<file path="src/rtl/fabric_scan_loader.sv">
// fabric_scan_loader: streams configuration words onto the CLB or connection scan chain,
// reads them back non-destructively, and enables the fabric once a load completes.
module fabric_scan_loader #(
   parameter int FPGA_WIDTH     = 2,
   parameter int DATA_WIDTH     = 8,
   parameter int CLB_CHAIN_LEN  = 136,
   parameter int CONN_CHAIN_LEN = 512
) (
   input  logic                  clk,
   input  logic                  rst_n,
   input  logic                  cfg_start,
   input  logic                  cfg_chain_sel,
   input  logic                  cfg_mode,
   input  logic                  cfg_abort,
   input  logic [DATA_WIDTH-1:0] cfg_data,
   input  logic                  cfg_valid,
   output logic                  cfg_ready,
   output logic [DATA_WIDTH-1:0] rd_data,
   output logic                  rd_valid,
   input  logic                  rd_ready,
   output logic                  clb_scan_en,
   output logic                  clb_scan_in,
   input  logic                  clb_scan_out,
   output logic                  conn_scan_en,
   output logic                  conn_scan_in,
   input  logic                  conn_scan_out,
   output logic                  busy,
   output logic                  done,
   output logic                  err,
   output logic                  fabric_run
);
   localparam int MAXLEN   = CLB_CHAIN_LEN > CONN_CHAIN_LEN ? CLB_CHAIN_LEN : CONN_CHAIN_LEN;
   localparam int CW       = $clog2(MAXLEN + 1);
   localparam int WW       = $clog2(DATA_WIDTH + 1);
   localparam int CLB_REM  = CLB_CHAIN_LEN % DATA_WIDTH == 0 ? DATA_WIDTH : CLB_CHAIN_LEN % DATA_WIDTH;
   localparam int CONN_REM = CONN_CHAIN_LEN % DATA_WIDTH == 0 ? DATA_WIDTH : CONN_CHAIN_LEN % DATA_WIDTH;

   if (FPGA_WIDTH < 1 || DATA_WIDTH < 2 || CLB_CHAIN_LEN < 1 || CONN_CHAIN_LEN < 1) begin : g_bad_param
      $error("fabric_scan_loader: invalid parameters");
   end

   typedef enum logic [2:0] {IDLE, FETCH, SHIFT, EMIT, DONE} state_t;

   state_t                state_q, state_d;
   logic                  sel_q, sel_d, mode_q, mode_d;
   logic                  err_q, err_d, fab_q, fab_d, prev_q, prev_d;
   logic [DATA_WIDTH-1:0] sr_q, sr_d;
   logic [CW-1:0]         bcnt_q, bcnt_d;
   logic [WW-1:0]         wcnt_q, wcnt_d;

   logic [CW-1:0]         len;
   logic [WW-1:0]         sh;
   logic                  so, shifting, bit_in, last_bit, word_end;
   logic [DATA_WIDTH-1:0] cap;

   always_comb begin
      len      = sel_q ? CW'(CONN_CHAIN_LEN) : CW'(CLB_CHAIN_LEN);
      sh       = sel_q ? WW'(DATA_WIDTH - CONN_REM) : WW'(DATA_WIDTH - CLB_REM);
      so       = sel_q ? conn_scan_out : clb_scan_out;
      shifting = state_q == SHIFT && !cfg_abort;
      bit_in   = mode_q ? so : sr_q[0];
      last_bit = bcnt_q == len - CW'(1);
      word_end = wcnt_q == WW'(DATA_WIDTH - 1) || last_bit;
      cap      = {so, sr_q[DATA_WIDTH-1:1]};
      state_d  = state_q;
      sel_d    = sel_q;
      mode_d   = mode_q;
      err_d    = err_q;
      fab_d    = fab_q;
      prev_d   = prev_q;
      sr_d     = sr_q;
      bcnt_d   = bcnt_q;
      wcnt_d   = wcnt_q;
      if (state_q != IDLE && cfg_abort) begin
         state_d = IDLE;
         err_d   = 1'b1;
         fab_d   = 1'b0;
      end else begin
         case (state_q)
            IDLE: if (cfg_start && !cfg_abort) begin
               sel_d   = cfg_chain_sel;
               mode_d  = cfg_mode;
               err_d   = 1'b0;
               prev_d  = fab_q;
               fab_d   = 1'b0;
               bcnt_d  = '0;
               wcnt_d  = '0;
               state_d = cfg_mode ? SHIFT : FETCH;
            end
            FETCH: if (cfg_valid) begin
               sr_d    = cfg_data;
               wcnt_d  = '0;
               state_d = SHIFT;
            end
            SHIFT: begin
               // a partial last readback word is right-justified as it leaves SHIFT
               sr_d    = mode_q ? (last_bit ? cap >> sh : cap) : sr_q >> 1;
               bcnt_d  = bcnt_q + CW'(1);
               wcnt_d  = wcnt_q + WW'(1);
               state_d = !word_end ? SHIFT : mode_q ? EMIT : last_bit ? DONE : FETCH;
               fab_d   = fab_q | (!mode_q && last_bit);
            end
            EMIT: if (rd_ready) begin
               wcnt_d  = '0;
               state_d = bcnt_q == len ? DONE : SHIFT;
               fab_d   = bcnt_q == len ? prev_q : fab_q;
            end
            default: state_d = IDLE;
         endcase
         if (cfg_start && state_q != IDLE) err_d = 1'b1;
      end
   end

   always_ff @(posedge clk or negedge rst_n) begin
      if (!rst_n) begin
         state_q <= IDLE;
         sel_q   <= 1'b0;
         mode_q  <= 1'b0;
         err_q   <= 1'b0;
         fab_q   <= 1'b0;
         prev_q  <= 1'b0;
         sr_q    <= '0;
         bcnt_q  <= '0;
         wcnt_q  <= '0;
      end else begin
         state_q <= state_d;
         sel_q   <= sel_d;
         mode_q  <= mode_d;
         err_q   <= err_d;
         fab_q   <= fab_d;
         prev_q  <= prev_d;
         sr_q    <= sr_d;
         bcnt_q  <= bcnt_d;
         wcnt_q  <= wcnt_d;
      end
   end

   always_comb begin
      cfg_ready    = state_q == FETCH && !cfg_abort;
      rd_valid     = state_q == EMIT && !cfg_abort;
      rd_data      = state_q == EMIT ? sr_q : '0;
      clb_scan_en  = shifting && !sel_q;
      conn_scan_en = shifting && sel_q;
      clb_scan_in  = clb_scan_en && bit_in;
      conn_scan_in = conn_scan_en && bit_in;
      busy         = state_q != IDLE;
      done         = state_q == DONE && !cfg_abort;
      err          = err_q;
      fabric_run   = fab_q;
   end
endmodule

</file>
<file path="config.mk">
export PLATFORM = asap7
export DESIGN_NAME = fabric_scan_loader
export DESIGN_NICKNAME = d
export VERILOG_FILES = /design/src/rtl/fabric_scan_loader.sv
export SDC_FILE = /design/constraint.sdc
export NUM_CORES = 1
export LEC_CHECK = 0
export BUFFER_PORTS_ARGS = -buffer_cell BUFx3_ASAP7_75t_R
export CORE_MARGIN = 3
export CORE_UTILIZATION = 45
export CORNER = WC
export CTS_CLUSTER_DIAMETER = 25
export DETAILED_ROUTE_END_ITERATION = 10
export MAX_ROUTING_LAYER = M5
export PLACE_DENSITY = 0.75
export SYNTH_ARGS = -nofsm -noshare
export SYNTH_HDL_FRONTEND = slang
export SYNTH_SLANG_ARGS = --single-unit
</file>
<file path="constraint.sdc">
# times in ps, capacitances in fF
create_clock -name clk -period 555 [get_ports clk]
set_clock_uncertainty 20 [all_clocks]
set_input_delay 27.75 -clock clk [delete_from_list [all_inputs] [get_ports clk]]
set_output_delay 27.75 -clock clk [all_outputs]
set_load 2 [all_outputs]
</file>
==> results.py, run 1 <==
metrics = {
    "outcome": {
        "outcome": "complete, no violations",
    },
    "global_route": {
        "grt_pass1_wl_mm": 1.09,
        "gr-usage-all-layers_pct": 5.21,
        "grt_max_degree": 31,
        "grt.overflow.total": 0,
        "grt_pass1_vias": 2226,
    },
    "clock_tree": {
        "cts_buffer_depth": 2,
        "root_buffer": "BUFx2",
        "cts_sinks": 30,
        "cts_tree": "done",
        "cts_resized": 0,
        "clk_pin_slew_ps": 45,
        "insertion_delay_ps": 76,
        "ctsHtreeMaxLevel": 2,
        "cts_buffers": 5,
    },
    "synth": {
        "syn_area_sq_um": 31.4,
        "synth.top_cell.area_share_pct": 36.2,
        "async_reset_ff_share_pct": 100,
        "netlist-cell-type-count": 38,
        "synth_common_cells": "30 x DFFASRHQNx1, 22 x INVx1, 21 x AO21x1, 21 x NOR2x1",
        "synth_area_leaders": "DFFASRHQNx1 36%, OA21x2 6.2%, AO21x1 5.9%, NOR2x1 5.9%, NAND2x1 5.3%",
        "synth_ff_type": "DFFASRHQNx1",
        "synthCells": 241,
        "synth-seq-cells": 30,
        "ys_seq_area_share_pct": 36.2,
        "yosys.area.top_type": "DFFASRHQNx1",
        "syn_avg_cell_area_sq_um": 0.130,
        "yosysMostFrequentCell": "DFFASRHQNx1",
        "yosysWarnings": 1,
    },
    "drt": {
        "vias_per_cell": 6.19,
        "drt_iter0_markers": 62,
        "routed_wirelength_um": 670,
        "wl_per_cell_um": 1.79,
        "firstDrtPassIters": 3,
        "drtAntennaViolNets": 0,
        "vias": 2320,
        "drc_errors": 0,
    },
    "worst_hold_path": {
        "hold_depth": 4,
        "min_from": "cfg_start",
        "hold_class": "input pin to flop",
        "whs_endpoint": "bcnt_q[8]",
    },
    "layout": {
        "nFillCells": 389,
        "drive_gt1_share_pct": 36.5,
        "n_antenna_cell": 0,
        "num-nets-final": 332,
        "layout-area-overhead-vs-synth_pct": 20.4,
        "final_core_util_pct": 56.1,
    },
    "critical_path": {
        "reg2reg_from": "state_q[0]",
        "crit_path_max_fanout": 13,
        "path_class": "flop to output port",
        "arrival_ps": 479,
        "start_kind": "flop",
        "reg2reg_slack_ps": 87,
        "cp.required_ps": 507,
        "worstSetupEndpointType": "output port",
        "r2r_end": "sr_q[4]",
        "r2r_cells": 6,
    },
    "floorplan": {
        "dieArea_sq_um": 206,
        "die_width_um": 14.4,
        "start_util_pct": 46.6,
        "coreArea_sq_um": 67.4,
        "die_h_um": 14.4,
        "row_count": 30,
        "io-pin-count": 36,
    },
    "pwr": {
        "p_per_area_mw_per_mm2": 7570,
        "ir_drop_v": 0.00151,
        "leakage_nw": 408,
    },
    "sta": {
        "relSlewSlack_pct": 36.5,
        "drv_slew": 0,
        "setup_viol": 0,
        "finalHoldViolCount": 0,
        "max_freq_mhz": 1900,
        "grt_setup_unrepaired": "no",
        "fin_setup_tns_ps": 0,
        "post-route-period-util_pct": 95.0,
        "tightest_slew_ps": 203,
        "final_period_minus_worst_setup_slack_ps": 527,
    },
    "run": {
        "drv_cap": 0,
    },
    "placement": {
        "dp_hpwl_um": 515,
        "globalplace.congestion": 0.607,
        "port_buffers": 35,
    },
}
kinds of logic after synthesis:
logic type | count (synthesis) | synth area share, %
simple gates | 102 | 30.6
compound gates | 61 | 20.8
buf+inv | 43 | 10.1
flops | 30 | 36.2
xor+xnor | 4 | 2.09
other cells | 1 | 0.139
worst max-delay path by stage:
stage / slack, ps / end / from / cells after the start
finish: 28 / conn_scan_in / state_q[2] / 4
global route: 5 / clb_scan_in / state_q[2] / 4
CTS: 22 / clb_scan_in / state_q[1] / 5
detailed placement: 90 / state_q[0] / state_q[1] / 5
global placement: 94 / state_q[0] / state_q[1] / 5
floorplan: 140 / bcnt_q[8] / state_q[2] / 5
worst max-delay path: stages (launching register included):
cell and delay [ps]:
DFFASRHQNx1 163, AND3x1 117, AND3x1 63, AND2x2 33, BUFx3 27
layout make-up:
class / instances / area [sq um] / area share (%)
Multi-Input combinational cell: 167 / 16.8 / 44.4
Sequential cell: 30 / 11.4 / 30.1
Timing Repair Buffer: 55 / 4.53 / 12.0
Tap cell: 60 / 1.75 / 4.63
Tie cell: 30 / 1.31 / 3.47
Inverter: 25 / 1.21 / 3.20
Clock buffer: 8 / 0.816 / 2.16
per-stage QoR:
| stage | std cells | hold slack (ps) | cell area [sq um] | power (mW) | worst slack [ps] |
|---|---|---|---|---|---|
| global placement | 351 | 36.8 | 35.8 | 0.247 | 93.7 |
| finish | 375 | 4.68 | 37.8 | 0.286 | 28.0 |
| CTS | 373 | 3.24 | 37.6 | 0.286 | 21.9 |
| floorplan | 270 | -20.5 | 32.6 | 0.233 | 140 |
| global route | 375 | 0.502 | 37.8 | 0.300 | 5.25 |
| detailed placement | 351 | 37.1 | 35.8 | 0.248 | 90.3 |
registers in the layout, indices dropped and copies added (netlist names):
signal      count
prev_q          1
sel_q           1
sr_q            8
err             1
bcnt_q         10
wcnt_q          4
state_q         3
mode_q          1
fabric_run      1
layer usage:
| layer | track usage [%] | wire length (um) | vias to the layer above | part of all wire (%) |
|---|---|---|---|---|
| M6 | - | 0 | 0 | 0 |
| M7 | - | 0 | - | 0 |
| M1 | - | - | 934 | - |
| M4 | 1.34 | 53 | 33 | 7.9 |
| M2 | 8.58 | 257 | 1246 | 38 |
| M3 | 7.92 | 325 | 107 | 49 |
| M5 | 1.59 | 33 | 0 | 4.9 |
power by group:
| group | total [mW] | switching [mW] | internal [mW] |
|---|---|---|---|
| sequential | 0.0929 | 0.0242 | 0.0687 |
| clock | 0.0363 | 0.0172 | 0.0191 |
| combinational | 0.157 | 0.0767 | 0.0798 |
placed cells by master, fill, tap and decap left out, types with 3 or more instances in the layout:
| cell | n |
|---|---|
| DFFASRHQNx1 | 30 |
| NOR2x1 | 21 |
| XNOR2x2 | 3 |
| AOI211x1 | 4 |
| AO21x1 | 21 |
| NOR3x1 | 3 |
| AND4x2 | 3 |
| OR3x1 | 12 |
| AO32x1 | 5 |
| INVx1 | 22 |
| OA21x2 | 19 |
| OR5x1 | 4 |
| BUFx2 | 25 |
| NAND2x1 | 19 |
| AOI21x1 | 6 |
| AND4x1 | 4 |
| AND3x1 | 11 |
| AND2x2 | 18 |
| TIEHIx1 | 30 |
| BUFx3 | 36 |
what timing repair did:
action                     CTS  global route
setup endpoints to repair    0             1
hold endpoints to repair    42             0
setup buffers                0             2
hold buffers                14             0
Power figures use the tool's default switching activity.
==> run 2: changes to the inputs <==
--- a/config.mk
+++ b/config.mk
@@ -5,14 +5,17 @@
 export SDC_FILE = /design/constraint.sdc
 export NUM_CORES = 1
 export LEC_CHECK = 0
+export ABC_AREA = 1
 export BUFFER_PORTS_ARGS = -buffer_cell BUFx3_ASAP7_75t_R
 export CORE_MARGIN = 3
 export CORE_UTILIZATION = 45
 export CORNER = WC
 export CTS_CLUSTER_DIAMETER = 25
 export DETAILED_ROUTE_END_ITERATION = 10
+export GPL_TIMING_DRIVEN = 0
 export MAX_ROUTING_LAYER = M5
 export PLACE_DENSITY = 0.75
 export SYNTH_ARGS = -nofsm -noshare
 export SYNTH_HDL_FRONTEND = slang
 export SYNTH_SLANG_ARGS = --single-unit
+export TNS_END_PERCENT = 50
==> run 2 against run 1 <==
Compared with the run above: fmax barely moved; via count increased by 0.13%; synthesized cell count increased by 3.7%; register-to-register slack worse by 16 ps; critical path depth is 2 higher; sequential power shrank 16%; worst hold slack worse by 0.33 ps; global-route usage barely moved; cell area increased by 5.7%; cell count up 6.1%; core utilization increased by 2.8 points; largest power group unchanged.
==> results.py, run 2 <==
metrics = {
    "critical_path": {
        "start_kind": "flop",
        "reg2reg_slack_ps": 71,
        "path_class": "flop to output port",
        "crit_path_max_fanout": 10,
        "cp.required_ps": 507,
        "arrival_ps": 479,
        "worstSetupEndpointType": "output port",
    },
    "pwr": {
        "total_power_mw": 0.266,
        "p_per_area_mw_per_mm2": 6650,
        "power_frac_clock_pct": 11.1,
        "switchingPower_mw": 0.120,
        "ir_drop_v": 0.00153,
        "sw_frac_of_total_pct": 45.2,
        "p_comb_share_pct": 59.6,
        "p_seq_share_pct": 29.3,
        "internal-power_mw": 0.145,
        "leakage_nw": 430,
    },
    "synth": {
        "syn_area_sq_um": 32.0,
        "synthSimpleGateAreaFrac_pct": 34.8,
        "yosysWarnings": 1,
        "synth_common_cells": "35 x NAND2x1, 31 x NOR2x1, 30 x DFFASRHQNx1",
        "ys_seq_area_share_pct": 35.5,
        "netlist-cell-type-count": 32,
        "synth_xor_area_share_pct": 1.50,
        "synth_area_leaders": "DFFASRHQNx1 36%, NAND2x1 9.6%, NOR2x1 8.5%, AO21x1 4.9%, OA21x2 4.8%",
        "yosys.area.top_type": "DFFASRHQNx1",
        "synth_comb_area_leader": "simple AND/OR/NAND/NOR gates",
        "synth.top_cell.area_share_pct": 35.5,
        "async_reset_ff_share_pct": 100,
        "yosysMostFrequentCell": "NAND2x1",
        "synth_compound_area_share_pct": 21.3,
        "syn_avg_cell_area_sq_um": 0.128,
        "synth_ff_type": "DFFASRHQNx1",
        "synth-seq-cells": 30,
        "synthAdderAreaFrac_pct": 0,
        "synthCells": 250,
    },
    "sta": {
        "tightest_slew_ps": 212,
        "max_freq_mhz": 1900,
        "grt_setup_unrepaired": "no",
        "relSlewSlack_pct": 33.9,
        "setup_viol": 0,
        "drv_slew": 0,
        "finalHoldViolCount": 0,
        "fin_setup_tns_ps": 0,
        "post-route-period-util_pct": 95.0,
        "worst_slack_ps": 27.9,
        "final_period_minus_worst_setup_slack_ps": 527,
    },
    "drt": {
        "drc_errors": 0,
        "firstDrtPassIters": 2,
        "vias_per_cell": 5.84,
        "vias": 2323,
        "drtAntennaViolNets": 0,
        "wl_per_cell_um": 1.71,
        "drt_iter0_markers": 31,
        "routed_wirelength_um": 680,
    },
    "outcome": {
        "outcome": "complete, no violations",
    },
    "layout": {
        "layout-area-overhead-vs-synth_pct": 24.8,
        "mostFrequentLayoutCell": "BUFx3",
        "largest_registers": "bcnt_q: 10 flops, sr_q: 8 flops, wcnt_q: 4 flops",
        "drive_gt1_share_pct": 34.0,
        "nFillCells": 387,
        "largest_register": "bcnt_q",
        "num-nets-final": 356,
        "n_antenna_cell": 0,
        "largest_register_ffs": 10,
        "most-common-layout-cells": "37 x BUFx3, 35 x NAND2x1, 31 x NOR2x1, 30 x DFFASRHQNx1, 30 x TIEHIx1",
    },
    "clock_tree": {
        "cts_tree": "done",
        "postCtsSetupBuffers": 0,
        "ctsHtreeMaxLevel": 2,
        "clk_pin_slew_ps": 46,
        "cts_buffer_depth": 2,
        "insertion_delay_ps": 75,
        "root_buffer": "BUFx2",
        "cts_sinks": 30,
        "cts_buffers": 5,
    },
    "floorplan": {
        "die_width_um": 14.4,
        "row_count": 30,
        "start_util_pct": 47.2,
        "io-pin-count": 36,
        "die_h_um": 14.4,
        "coreArea_sq_um": 67.8,
        "dieArea_sq_um": 208,
    },
    "placement": {
        "dp_slack_ps": 78.2,
        "dp_hpwl_um": 534,
        "globalplace.congestion": 0.581,
        "port_buffers": 35,
    },
    "worst_hold_path": {
        "hold_class": "input pin to flop",
    },
    "global_route": {
        "gr-usage-all-layers_pct": 5.25,
        "grt_pass1_vias": 2230,
        "grtUsagem2_pct": 8.47,
        "use_m4_pct": 1.29,
        "grt.overflow.total": 0,
        "grt.busiest_layer": "M2",
        "grt_max_degree": 31,
        "m3_usage_pct": 8.29,
        "grt_pass1_wl_mm": 1.11,
    },
    "run": {
        "drv_cap": 0,
    },
}
## run 2: cell types whose count changed after synthesis, sizes merged, moves of 5 or more
cell	change
AND2	-5
NAND2	+19
BUF	-11
NOR2	+14
AOI21	+6
INV	+8
OR3	-8
AO32	-5
AND4	-6
OAI21	+12
## run 2: metrics by stage
| stage | utilization (%) | hold WS (ps) | area, sq um | cells |
|---|---|---|---|---|
| 2_1_floorplan | - | -20.5 | 33.3 | 279 |
| 3_3_place_gp | 56.2 | 36.0 | 38.1 | 374 |
| 3_5_place_dp | 56.2 | 36.5 | 38.1 | 374 |
| 4_1_cts | 58.9 | 4.59 | 40.0 | 398 |
| 5_1_grt | 58.9 | 0.557 | 40.0 | 398 |
| 6_report | 58.9 | 4.35 | 40.0 | 398 |
## run 2: cell families (layout without fill, tap and decap cells)
family	Yosys count	in the layout
simple gates	113	113
compound gates	63	63
buf+inv	40	99
flops	30	30
xor+xnor	3	3
other cells	1	30
## run 2: layout make-up
type	instances	area [sq um]	area share (%)
multi-input cells	179	18.4	46.1
flip-flops and latches	30	11.4	28.5
repair buffers	52	4.30	10.8
well taps	60	1.75	4.38
inverters	33	1.57	3.94
tie cells	30	1.31	3.28
plain buffers	7	0.612	1.53
clock buffers	6	0.539	1.35
clock inverters	1	0.0729	0.182
## run 2: per-layer routing
metal / wire length [um] / share of wire, % / vias up
M6: 0 / 0 / 0
M7: 0 / 0 / -
M4: 41 / 6.0 / 32
M5: 38 / 5.6 / 0
M1: - / - / 948
M2: 258 / 38 / 1244
M3: 341 / 50 / 99
## run 2: worst paths after layout
| kind | startpoint | to | cells after the start |
|---|---|---|---|
| setup / recovery | state_q[0] | conn_scan_in | 6 |
| hold / removal | cfg_start | err | 4 |
| setup reg to reg | state_q[0] | sr_q[0] | 7 |
| hold reg to reg | wcnt_q[3] | wcnt_q[3] | 3 |
| max in group asynchronous | rst_n | bcnt_q[2] | 3 |
| min in group asynchronous | rst_n | sr_q[4] | 3 |
## run 2: timing repair
item,4_1_cts,5_1_grt
hold buffers,17,0
hold endpoints to repair,44,0
gates resized for setup,0,0
## run 2: power by group through the flow
stage / Clock (mW) / Sequential [mW] / Combinational (mW)
2_1_floorplan: 0 / 0.0772 / 0.132
3_3_place_gp: 0 / 0.0790 / 0.156
3_5_place_dp: 0 / 0.0792 / 0.157
4_1_cts: 0.0301 / 0.0779 / 0.159
5_1_grt: 0.0319 / 0.0793 / 0.167
6_report: 0.0296 / 0.0779 / 0.158
## run 2: critical path: stages, from the launching register on
cell and delay, ps:
DFFASRHQNx1 135, NAND2x2 58, NOR2x1 46, BUFx2 64
AND3x1 38, AND2x2 32, BUFx3 30
==> run 3: changes to the inputs <==
--- a/config.mk
+++ b/config.mk
@@ -14,7 +14,7 @@
 export DETAILED_ROUTE_END_ITERATION = 10
 export GPL_TIMING_DRIVEN = 0
 export MAX_ROUTING_LAYER = M5
-export PLACE_DENSITY = 0.75
+export PLACE_DENSITY = 0.67
 export SYNTH_ARGS = -nofsm -noshare
 export SYNTH_HDL_FRONTEND = slang
 export SYNTH_SLANG_ARGS = --single-unit
==> constraint.sdc (replaced) <==
# times in ps, capacitances in fF
create_clock -name clk -period 650 [get_ports clk]
set_clock_uncertainty 20 [all_clocks]
set_input_delay 32.5 -clock clk [delete_from_list [all_inputs] [get_ports clk]]
set_output_delay 32.5 -clock clk [all_outputs]
set_load 2 [all_outputs]
==> run 3 against run 2 <==
Compared with the run above: sequential power is 15% lower; cell count unchanged; sequential share of layout area up 0.073 points; highest routed layer unchanged; critical endpoint unchanged; count of clock-buffer cells in the layout grew 1; non-clock buffer count stayed put; critical path type unchanged.
==> results.py, run 3 (synthesis gave the netlist of run 2 again) <==
metrics = {
    "sta": {
        "final_period_minus_worst_setup_slack_ps": 531,
        "finalHoldViolCount": 0,
        "fin_setup_tns_ps": 0,
        "drv_slew": 0,
        "tightest_slew_ps": 209,
        "post-route-period-util_pct": 81.7,
        "setup_viol": 0,
        "max_freq_mhz": 1880,
        "grt_setup_unrepaired": "no",
        "relSlewSlack_pct": 34.6,
    },
    "critical_path": {
        "worstSetupEndpointType": "output port",
        "r2r_end": "sr_q[6]",
        "reg2reg_slack_ps": 161,
        "crit_end": "conn_scan_in",
        "path_cells": "NAND2x2 > NOR2x1 > BUFx2 > AND3x1 > AND2x2 > BUFx3",
        "crit_path_max_fanout": 10,
        "path_class": "flop to output port",
        "crit_path_top_delay_cell": "DFFASRHQNx1",
        "reg2reg_from": "state_q[0]",
        "slowest_delay_ps": 134,
        "arrival_ps": 479,
        "start_kind": "flop",
        "cp.required_ps": 598,
        "cp-startpoint": "state_q[0]",
        "r2r_cells": 7,
    },
    "pwr": {
        "p_per_area_mw_per_mm2": 5620,
        "leakage_nw": 428,
        "ir_drop_v": 0.00118,
    },
    "layout": {
        "layout-area-overhead-vs-synth_pct": 24.4,
        "n_antenna_cell": 0,
        "regArea_sq_um": 11.4,
        "nFillCells": 404,
        "multi_input_area_sq_um": 18.4,
        "instances_no_fill": 398,
        "num-nets-final": 356,
        "largest_register": "bcnt_q",
        "drive_gt1_share_pct": 34.0,
        "mostFrequentLayoutCell": "BUFx3",
        "most-common-layout-cells": "37 x BUFx3, 35 x NAND2x1, 31 x NOR2x1, 30 x DFFASRHQNx1, 30 x TIEHIx1",
        "largest_registers": "bcnt_q: 10 flops, sr_q: 8 flops, wcnt_q: 4 flops",
        "largest_register_ffs": 10,
    },
    "global_route": {
        "grt_pass1_vias": 2152,
        "grt_max_degree": 31,
        "gr-usage-all-layers_pct": 5.26,
        "grtUsagem2_pct": 8.53,
        "m3_usage_pct": 8.19,
        "use_m4_pct": 1.36,
        "grt.busiest_layer": "M2",
        "grt_pass1_wl_mm": 1.10,
        "grt.overflow.total": 0,
    },
    "floorplan": {
        "die_width_um": 14.4,
        "start_util_pct": 47.2,
        "row_count": 30,
        "die_h_um": 14.4,
        "coreArea_sq_um": 67.8,
        "dieArea_sq_um": 208,
        "io-pin-count": 36,
    },
    "clock_tree": {
        "ctsHtreeMaxLevel": 2,
        "postCtsSetupBuffers": 0,
        "cts_buffers": 5,
        "cts_resized": 0,
        "clk_pin_slew_ps": 44,
        "cts_sinks": 30,
        "root_buffer": "BUFx2",
        "cts_tree": "done",
        "cts_buffer_depth": 2,
        "insertion_delay_ps": 73,
    },
    "drt": {
        "vias": 2356,
        "drc_errors": 0,
        "drtAntennaViolNets": 0,
        "wl_per_cell_um": 1.71,
        "firstDrtPassIters": 3,
        "routed_wirelength_um": 679,
        "drt_iter0_markers": 19,
        "vias_per_cell": 5.92,
    },
    "run": {
        "drv_cap": 0,
    },
    "placement": {
        "placed_cells": 374,
        "dp_hpwl_um": 541,
        "port_buffers": 35,
        "globalplace.congestion": 0.602,
    },
    "outcome": {
        "outcome": "complete, no violations",
    },
    "worst_hold_path": {
        "hold_class": "input pin to flop",
        "min_from": "rd_ready",
    },
}
run 3: changes by cell type in the layout (fill, tap and decap cells not counted):
cell   delta
BUFx8     -1
BUFx2     +2
INVx3     -1
run 3: repair_timing:
action,in CTS,in global routing
hold buffers,16,1
endpoints found under the hold margin,43,1
setup endpoints to repair,0,0
run 3: how the worst min path moves through the flow:
stage / depth (start not counted) / to / slack (ps)
CTS: 5 / state_q[0] / 2
global placement: 1 / sr_q[2] / 42
floorplan: 0 / bcnt_q[0] / -16
finish: 5 / fabric_run / 5
global route: 5 / fabric_run / 5
detailed placement: 1 / sr_q[2] / 42
run 3: cell type report:
class	count	share of cell area, %
multi-input combinational	179	46.2
timing repair buffer	52	10.8
buffer	7	1.54
tie	30	3.29
sequential	30	28.5
clock buffer	7	1.28
inverter	33	3.95
tap	60	4.39
run 3: worst max-delay path: cells and delay by family, from the launching register on:
family | cells | cell delay [ps]
flops | 1 | 134
buf+inv | 2 | 93
simple gates | 4 | 175
run 3: metal layers:
metal / vias up / routed length, um
M7: - / 0
M6: 0 / 0
M5: 0 / 38
M4: 33 / 39
M3: 90 / 334
M2: 1285 / 267
M1: 948 / -
run 3: where the power goes:
| group | total (mW) | switching [mW] | leakage [nW] | internal [mW] |
|---|---|---|---|---|
| clock network | 0.0221 | 0.0137 | 6.60 | 0.00845 |
| registers | 0.0664 | 0.0138 | 64.7 | 0.0525 |
| logic | 0.136 | 0.0744 | 357 | 0.0608 |
| total | 0.224 | 0.102 | 428 | 0.122 |
run 3: through the flow:
stage               hold WS, ps  utilization (%)  power, mW  area (sq um)  setup WS, ps
global placement           41.6             56.2      0.201          38.1           171
finish                     4.64             58.8      0.224          39.9           119
CTS                        1.52             58.7      0.226          39.8           114
global route               5.44             58.8      0.234          39.9          99.5
floorplan                 -15.7                -      0.179          33.3           210
detailed placement         42.2             56.2      0.202          38.1           170
